$ cat config.mk
export PLATFORM = ihp-sg13g2
export DESIGN_NAME = program_loader
export DESIGN_NICKNAME = d
export VERILOG_FILES = /design/src/rtl/program_loader.sv
export SDC_FILE = /design/constraint.sdc
export NUM_CORES = 1
export LEC_CHECK = 0
export BUFFER_PORTS_ARGS = -buffer_cell sg13g2_buf_4
export CAP_MARGIN = 20
export CORE_AREA = 22 22 242 136
export CTS_CLUSTER_DIAMETER = 100
export CTS_CLUSTER_SIZE = 6
export DETAILED_ROUTE_END_ITERATION = 8
export DIE_AREA = 0 0 264 158
export PLACE_DENSITY = 0.74
export SLEW_MARGIN = 25
export SYNTH_ARGS = -nofsm -noshare
export SYNTH_HDL_FRONTEND = slang
export SYNTH_SLANG_ARGS = --single-unit
$ cat constraint.sdc
create_clock -name clk -period 3.6 [get_ports clk]
set_clock_uncertainty 0.1 [all_clocks]
set_input_delay 0.36 -clock clk [delete_from_list [all_inputs] [get_ports clk]]
set_output_delay 0.36 -clock clk [all_outputs]
set_load 0.005 [all_outputs]
$ cat src/rtl/program_loader.sv
// rtl/program_loader.sv - byte-stream writer for the 16 x 8 instruction store with checksum-gated CPU release
module program_loader #(
    parameter int DEPTH  = 16,
    parameter int ADDR_W = 4,
    parameter int DATA_W = 8
) (
    input  logic              clk,
    input  logic              rst,
    input  logic              start,
    input  logic [DATA_W-1:0] in_data,
    input  logic              in_valid,
    output logic              in_ready,
    input  logic [ADDR_W-1:0] rd_addr,
    output logic [DATA_W-1:0] rd_instruction,
    output logic              cpu_hold,
    output logic [ADDR_W-1:0] load_addr,
    output logic              done,
    output logic              err
);

    typedef enum logic [2:0] {IDLE, LOAD, CHECK, DONE, ERROR} state_t;

    state_t            state;
    logic [DATA_W-1:0] sum;
    logic [DATA_W-1:0] mem [DEPTH];
    logic              xfer;
    logic [DATA_W-1:0] sum_next;

    assign in_ready       = (state == LOAD) || (state == CHECK);
    assign xfer           = in_valid && in_ready;
    assign sum_next       = sum + in_data;
    assign rd_instruction = mem[rd_addr];

    always_ff @(posedge clk or posedge rst) begin
        if (rst) begin
            state     <= IDLE;
            load_addr <= '0;
            sum       <= '0;
            cpu_hold  <= 1'b1;
            done      <= 1'b0;
            err       <= 1'b0;
            for (int i = 0; i < DEPTH; i++) begin
                mem[i] <= '0;
            end
        end else begin
            case (state)
                IDLE, DONE, ERROR: begin
                    // A new load always re-enters CPU reset so the pc restarts at 0.
                    if (start) begin
                        state     <= LOAD;
                        load_addr <= '0;
                        sum       <= '0;
                        cpu_hold  <= 1'b1;
                        done      <= 1'b0;
                        err       <= 1'b0;
                    end
                end
                LOAD: begin
                    if (xfer) begin
                        mem[load_addr] <= in_data;
                        sum            <= sum_next;
                        load_addr      <= load_addr + 1'b1;
                        if (load_addr == ADDR_W'(DEPTH - 1)) begin
                            state <= CHECK;
                        end
                    end
                end
                CHECK: begin
                    // Checksum byte is folded into the sum only; it never reaches memory.
                    if (xfer) begin
                        if (sum_next == '0) begin
                            state    <= DONE;
                            done     <= 1'b1;
                            cpu_hold <= 1'b0;
                        end else begin
                            state <= ERROR;
                            err   <= 1'b1;
                        end
                    end
                end
                default: state <= IDLE;
            endcase
        end
    end

endmodule

After elaboration in Yosys (flattened, before gate mapping)
Index checks and enable logic that the tools add are counted.
- register bits: 146
- bits of input ports: 16
- word-level logic and storage cells: 82
- $add $sub $neg: 2
- $lt $le $gt $ge: 3
- equality and inequality tests: 11
- multiplexer cells: 29
- bitwise gates (word level): 2
- reductions and logical operators: 13
- operator list (cell ; count):
    128-bit bitwise mux ; 1
    8-bit 2-to-1 mux ; 5
    8-bit binary-select mux with 4-bit select ; 1
    8-bit demux with 4-bit select ; 1
    8-bit case mux with 2 select lines ; 1
    3-bit 2-to-1 mux ; 5
    4-bit AND reduction ; 3
    5-bit >= comparator, second input constant ; 2
    4-bit NOT with 5-bit output ; 2
    3-bit case mux with 3 select lines ; 1
    8-bit adder ; 1
    8-bit zero test ; 1
    1-bit 2-to-1 mux ; 8
    4-bit 2-to-1 mux ; 2
    2-bit != test, second input constant ; 4
    4-bit case mux with 2 select lines ; 1
    3-bit by 2-bit == test with 1-bit output, second input constant ; 2
    1-bit case mux with 2 select lines ; 3
    5-bit by 1-bit < comparator with 1-bit output, second input constant ; 1
    4-bit by 1-bit adder with 4-bit output, second input constant ; 1
    4-bit == test, second input constant ; 1
    2-bit by 1-bit != test with 1-bit output, second input constant ; 2
    2-bit nonzero test ; 2
    3-bit by 1-bit == test with 1-bit output, second input constant ; 1
    other kinds (7) ; 8

Longest topological paths before layout
Gate-level depths: netlist (run 1).
- word-level depth: 6
- gate-level depth with buffers: 11
- mapped depth without buffers: 8

Least setup slack after synthesis (run 1)
No wires, ideal clock.
- path type: input-to-output
- start: input rd_addr[0]
- end: output rd_instruction[0]
- arrival time: 1353 ps
- path slack: 1787 ps
- cell stages on the path: 4
- path buffers: 2
- path through: buf_1 buf_1 mux4_1 mux4_1
- cells in the longest elaborated chain, start to end: 4
- RTL lines (what ; line ; text):
    from (decl) ; 13 ; input logic [ADDR_W-1:0] rd_addr,
    4-bit NOT with 5-bit output (not written as such) ; 32 ; assign rd_instruction = mem[rd_addr];
    8-bit binary-select mux with 4-bit select ; 32 ;
    8-bit 2-to-1 mux (not written as such) (2 in a row) ; 32 ;
    to (decl) ; 14 ; output logic [DATA_W-1:0] rd_instruction,
No other way between the ends. The select of a mux whose other input is x is not followed.

Final worst setup path (run 1)
- start: input rd_addr[0]
- end: output rd_instruction[3]
Same word-level chain as after synthesis.

==> impl_metrics.py, run 1 <==
metrics = {
    "cts": {
        "cts_buffer_depth": 3,
        "hold_buffers": 0,
        "ctsResizeCount": 0,
        "cts_buffers": 49,
        "htreeDepth": 5,
        "cts_root_buf": "buf_8",
        "clk_latency_ps": 370,
        "clock_sinks": 146,
        "cts_tree": "built",
        "clk_pin_slew_ps": 30,
        "postCtsSetupBuffers": 0,
    },
    "routing": {
        "routed_via_density": 6.98,
        "wire_per_inst_um": 34.2,
        "drt-total-wl_um": 23000,
        "firstDrtPassIters": 4,
        "remaining_drc_errors": 0,
        "drtIter0Drc": 183,
        "vias": 4693,
        "drtAntennaViolNets": 0,
    },
    "timing": {
        "relSlewSlack_pct": 63.3,
        "fin_tns_setup_ps": 0,
        "worstMarginPinSlew_ps": 921,
        "fanout_violations": 1,
        "grt_setup_unrepaired": "no",
        "timing.final.ws_setup_ps": 1360,
        "period_minus_slack_ps": 2240,
        "final_hold_viol_count": 0,
        "fin_crit_sh_pct": 62.1,
        "setup_viol": 0,
        "fmax_mhz": 447,
        "maxSlewViolCount": 0,
    },
    "finish": {
        "multi_input_area_sq_um": 5480,
        "final_common_cell": "dfrbpq_1",
        "fillCellCount": 1081,
        "fin_util_pct": 63.1,
        "fin_nets": 676,
        "layout_common_cells": "dfrbpq_1 (146), mux2_1 (116), buf_1 (64), o21ai_1 (43), mux4_1 (40)",
        "drive_above_1_share_pct": 12.2,
        "ff_latch_area_sq_um": 7150,
        "area_delta_synth_final_pct": 15.8,
        "diodes": 0,
    },
    "synth": {
        "yosys.cell_types.count": 30,
        "syn_area_per_cell_sq_um": 23.1,
        "yosys_register_bits": 146,
        "syn_nets": 584,
        "syn_inst": 568,
        "ys_warn_count": 1,
        "seq_area_frac_synth_pct": 54.5,
        "netlist_area_sq_um": 13100,
    },
    "floorplanning": {
        "die-area_sq_um": 41700,
        "num_io_pins": 32,
        "taps": 0,
        "die_height_um": 158,
        "dieWidth_um": 264,
        "rows": 29,
        "start_util_pct": 54.5,
        "coreArea_sq_um": 24100,
    },
    "run_status": {
        "violations": "max-fanout violations",
        "status": "finished, violations left",
    },
    "placed_design": {
        "pre_cts_slack_ps": 1370,
        "gp_congestion": 0.459,
        "hpwl_um": 16500,
        "portBuffers": 31,
    },
    "global_routing": {
        "antenna_found_initial": 0,
        "grt_pass1_wl_um": 35900,
        "grt_pass1_vias": 5226,
        "grtUsageTotal_pct": 7.53,
        "grt_max_degree": 17,
        "overflow": 0,
    },
    "setup_path": {
        "path_buf_inv": 4,
        "path_max_fanout": 8,
        "critPathKind": "in -> out",
        "start_kind": "primary input",
        "cp-end-kind": "output port",
        "cp.required_ps": 3140,
        "cp_slowest_stage_delay_ps": 400,
        "crit_family": "buffers and inverters",
        "crit_chain": "buf_4, buf_1, buf_1, mux4_1, mux4_1, buf_4",
        "arrival_ps": 1780,
        "slowest_stage": "buf_1",
    },
    "flow_run": {
        "maxCapViolations": 0,
    },
    "min_path": {
        "min_path_type": "in -> reg",
    },
    "power": {
        "power.density_nw_per_um2": 347,
        "peakVddDrop_v": 0.00226,
        "p_leak_nw": 676,
        "p_total_mw": 5.28,
    },
}
cell usage after synthesis (all sizes together):
master	count	area share (%)
a221oi	3	0.33
nand3	6	0.41
dfrbpq	146	54
xor2	6	0.66
a22oi	4	0.33
nand2b	6	0.41
nor2b	2	0.14
nor3	10	0.69
nor2	24	1.4
and3	1	0.097
inv	14	0.58
nand3b	1	0.097
o21ai	43	3.0
nor4	2	0.17
and2	9	0.62
nand2	37	2.0
a21o	7	0.69
or2	9	0.62
mux4	40	12
nand4	2	0.17
a21oi	13	0.90
or3	6	0.58
mux2	116	16
xnor2	6	0.66
or4	1	0.11
buf	54	3.2
tightest hold or removal path, stage by stage:
cell and delay [ps]:
buf_4 80, nand2_1 40, o21ai_1 50
per-stage QoR:
step | cells | hold slack [ps] | instance area (sq um)
global route | 672 | 85.7 | 15200
floorplan | 568 | 162 | 13100
CTS | 672 | 91.2 | 15200
finish | 672 | 96.0 | 15200
global placement | 609 | 172 | 13600
detailed placement | 609 | 177 | 13600
final timing paths:
check | startpoint | endpoint | slack (ps) | cells after the start
hold / removal | in_data[0] | sum[0] | 100 | 3
min in group asynchronous | rst | mem[60] | 260 | 2
max in group asynchronous | rst | mem[90] | 2330 | 5
hold reg to reg | mem[52] | mem[52] | 190 | 2
setup reg to reg | state[0] | mem[28] | 1420 | 7
setup / recovery | rd_addr[0] | rd_instruction[3] | 1360 | 6
flip-flops by register name, summed over array words and instances (netlist names):
register,cells
cpu_hold,1
sum,8
err,1
mem,128
state,3
done,1
load_addr,4
cells by family (layout without fill, tap and decap cells):
family	after synthesis	after routing	synth area share (%)
buffers and inverters	68	172	3.80
AOI/OAI and AO/OA	70	70	5.22
muxes	156	156	27.6
xor gates and xnor gates	12	12	1.33
DFF	146	146	54.5
and+or+nand+nor	116	116	7.52
per-layer routing:
layer,wire length (um),global-route usage [%],vias up
Metal4,230,0,5
Metal5,11,0,-
Metal2,11800,17.9,2242
Metal1,-,-,2395
Metal3,10900,12.8,51
power by group:
| part | switching, mW | internal [mW] |
|---|---|---|
| clock | 0.586 | 1.33 |
| sequential | 0.127 | 2.55 |
| combinational | 0.327 | 0.361 |
| total | 1.04 | 4.24 |
area by class of cell:
cell class / count / share of cell area, %
clock inverters: 14 / 0.501
clock buffers: 49 / 9.90
inverters: 14 / 0.501
flip-flops and latches: 146 / 47.1
multi-input cells: 354 / 36.0
repair buffers: 95 / 6.02
No activity file was read; power rests on OpenSTA's default activity.
==> run 2, diff against run 1 <==
==> constraint.sdc (replaced) <==
create_clock -name clk -period 2.1 [get_ports clk]
set_clock_uncertainty 0.1 [all_clocks]
set_input_delay 0.21 -clock clk [delete_from_list [all_inputs] [get_ports clk]]
set_output_delay 0.21 -clock clk [all_outputs]
set_load 0.005 [all_outputs]
==> impl_metrics.py, run 2 (synthesized netlist as in run 1, its figures left out) <==
metrics = {
    "run_status": {
        "status": "finished, violations left",
        "violations": "max-fanout violations",
    },
    "setup_path": {
        "start_kind": "primary input",
        "critPathKind": "in -> reg",
        "cp-end-kind": "register",
        "cp.required_ps": 2240,
        "path_max_fanout": 8,
        "arrival_ps": 2050,
    },
    "power": {
        "p_sw_share_pct": 19.8,
        "peakVddDrop_v": 0.00519,
        "p_int_mw": 7.27,
        "clkPwrFrac_pct": 36.2,
        "p_comb_share_pct": 13.4,
        "power.density_nw_per_um2": 591,
        "p_leak_nw": 669,
        "seq_power_share_pct": 50.4,
        "p_total_mw": 9.06,
        "p_switching_mw": 1.79,
    },
    "timing": {
        "fin_crit_sh_pct": 91.1,
        "worstMarginPinSlew_ps": 329,
        "timing.final.ws_setup_ps": 188,
        "maxSlewViolCount": 0,
        "setup_viol": 0,
        "fin_tns_setup_ps": 0,
        "final_hold_viol_count": 0,
        "fanout_violations": 1,
        "fmax_mhz": 523,
        "grt_setup_unrepaired": "no",
        "relSlewSlack_pct": 86.9,
        "period_minus_slack_ps": 1910,
    },
    "routing": {
        "drt-total-wl_um": 22700,
        "metal2Wirelength_um": 11900,
        "drtIter0Drc": 144,
        "wire_per_inst_um": 33.1,
        "metal4WireLength_um": 482,
        "remaining_drc_errors": 0,
        "drtAntennaViolNets": 0,
        "routed_via_density": 6.91,
        "firstDrtPassIters": 4,
        "vias": 4735,
        "wl_metal3_um": 10300,
    },
    "cts": {
        "clock_sinks": 146,
        "cts_root_buf": "buf_8",
        "cts_buffer_depth": 3,
        "clk_pin_slew_ps": 30,
        "cts_tree": "built",
        "clk_latency_ps": 360,
        "cts_buffers": 49,
        "ctsResizeCount": 0,
        "htreeDepth": 5,
    },
    "min_path": {
        "min_path_type": "in -> async",
    },
    "floorplanning": {
        "taps": 0,
        "num_io_pins": 32,
        "die-area_sq_um": 41700,
        "dieWidth_um": 264,
        "die_height_um": 158,
        "rows": 29,
        "start_util_pct": 54.5,
        "coreArea_sq_um": 24100,
    },
    "global_routing": {
        "grt_use_metal3_pct": 12.2,
        "overflow": 0,
        "grt_pass1_wl_um": 35800,
        "grtUsageTotal_pct": 7.40,
        "grt_pass1_vias": 5170,
        "grt_max_degree": 17,
        "grt-busiest-layer": "Metal2",
        "grt_util_metal2_pct": 18.2,
        "metal4_usage_pct": 0,
        "antenna_found_initial": 0,
    },
    "finish": {
        "area_delta_synth_final_pct": 16.9,
        "layout_common_cells": "dfrbpq_1 (146), mux2_1 (116), buf_1 (64), o21ai_1 (43), mux4_1 (40)",
        "design_area_sq_um": 15300,
        "fillCellCount": 1082,
        "largest_register_ffs": 128,
        "diodes": 0,
        "top_regs": "mem x128, sum x8, load_addr x4",
        "drive_above_1_share_pct": 13.4,
        "fin_util_pct": 63.7,
        "final_common_cell": "dfrbpq_1",
        "regMostFlops": "mem",
        "fin_nets": 689,
    },
    "flow_run": {
        "maxCapViolations": 0,
    },
    "placed_design": {
        "gp_congestion": 0.461,
        "portBuffers": 31,
        "pre_cts_slack_ps": 224,
        "hpwl_um": 16400,
        "dpl_cell_area_sq_um": 13700,
    },
}
==> run 2: worst paths after layout <==
check	from	slack, ps	cells after the start	to
max	in_data[0]	190	10	done
min	rst	40	2	mem[22]
max reg2reg	sum[1]	240	8	done
min reg2reg	mem[19]	190	2	mem[19]
max in group asynchronous	rst	1250	5	mem[126]
min in group clk	start	70	4	err
==> run 2: through the flow <==
stage	instances	hold slack, ps
after floorplan	568	162
after global placement	618	172
after detailed placement	618	179
after CTS	685	48.4
after global routing	685	40.9
final	685	43.3
==> run 2: cell type report <==
type	instances	area (sq um)	share of cell area, %
Clock buffer	49	1500	9.80
Multi-Input combinational cell	354	5480	35.7
Sequential cell	146	7150	46.6
Clock inverter	14	76.2	0.497
Inverter	14	78.0	0.508
Timing Repair Buffer	108	1060	6.92
==> run 2: what timing repair did <==
item                                    CTS  global route
setup buffers                             0             0
endpoints found under the setup margin    0             0
hold endpoints to repair                 10             0
hold buffers                              4             0
==> run 2: worst max-delay path: stages <==
cell           delay, ps
dlygate4sd3_1        350
buf_4                110
a22oi_1               70
o21ai_1              240
and2_1               210
o21ai_1              120
a221oi_1             230
nand4_1              280
nor2_2               130
o21ai_1              100
==> run 2: power by group through the flow <==
stage	Sequential, mW	Combinational, mW	Clock [mW]
3_3_place_gp	4.58	1.16	0
2_1_floorplan	4.51	0.936	0
5_1_grt	4.60	1.32	3.44
4_1_cts	4.56	1.21	3.29
6_report	4.57	1.21	3.28
3_5_place_dp	4.60	1.19	0
==> run 2: metal layers <==
layer / vias up / part of all wire [%]
Metal4: 0 / 2.1
Metal1: 2418 / -
Metal5: - / 0
Metal2: 2220 / 52
Metal3: 97 / 45
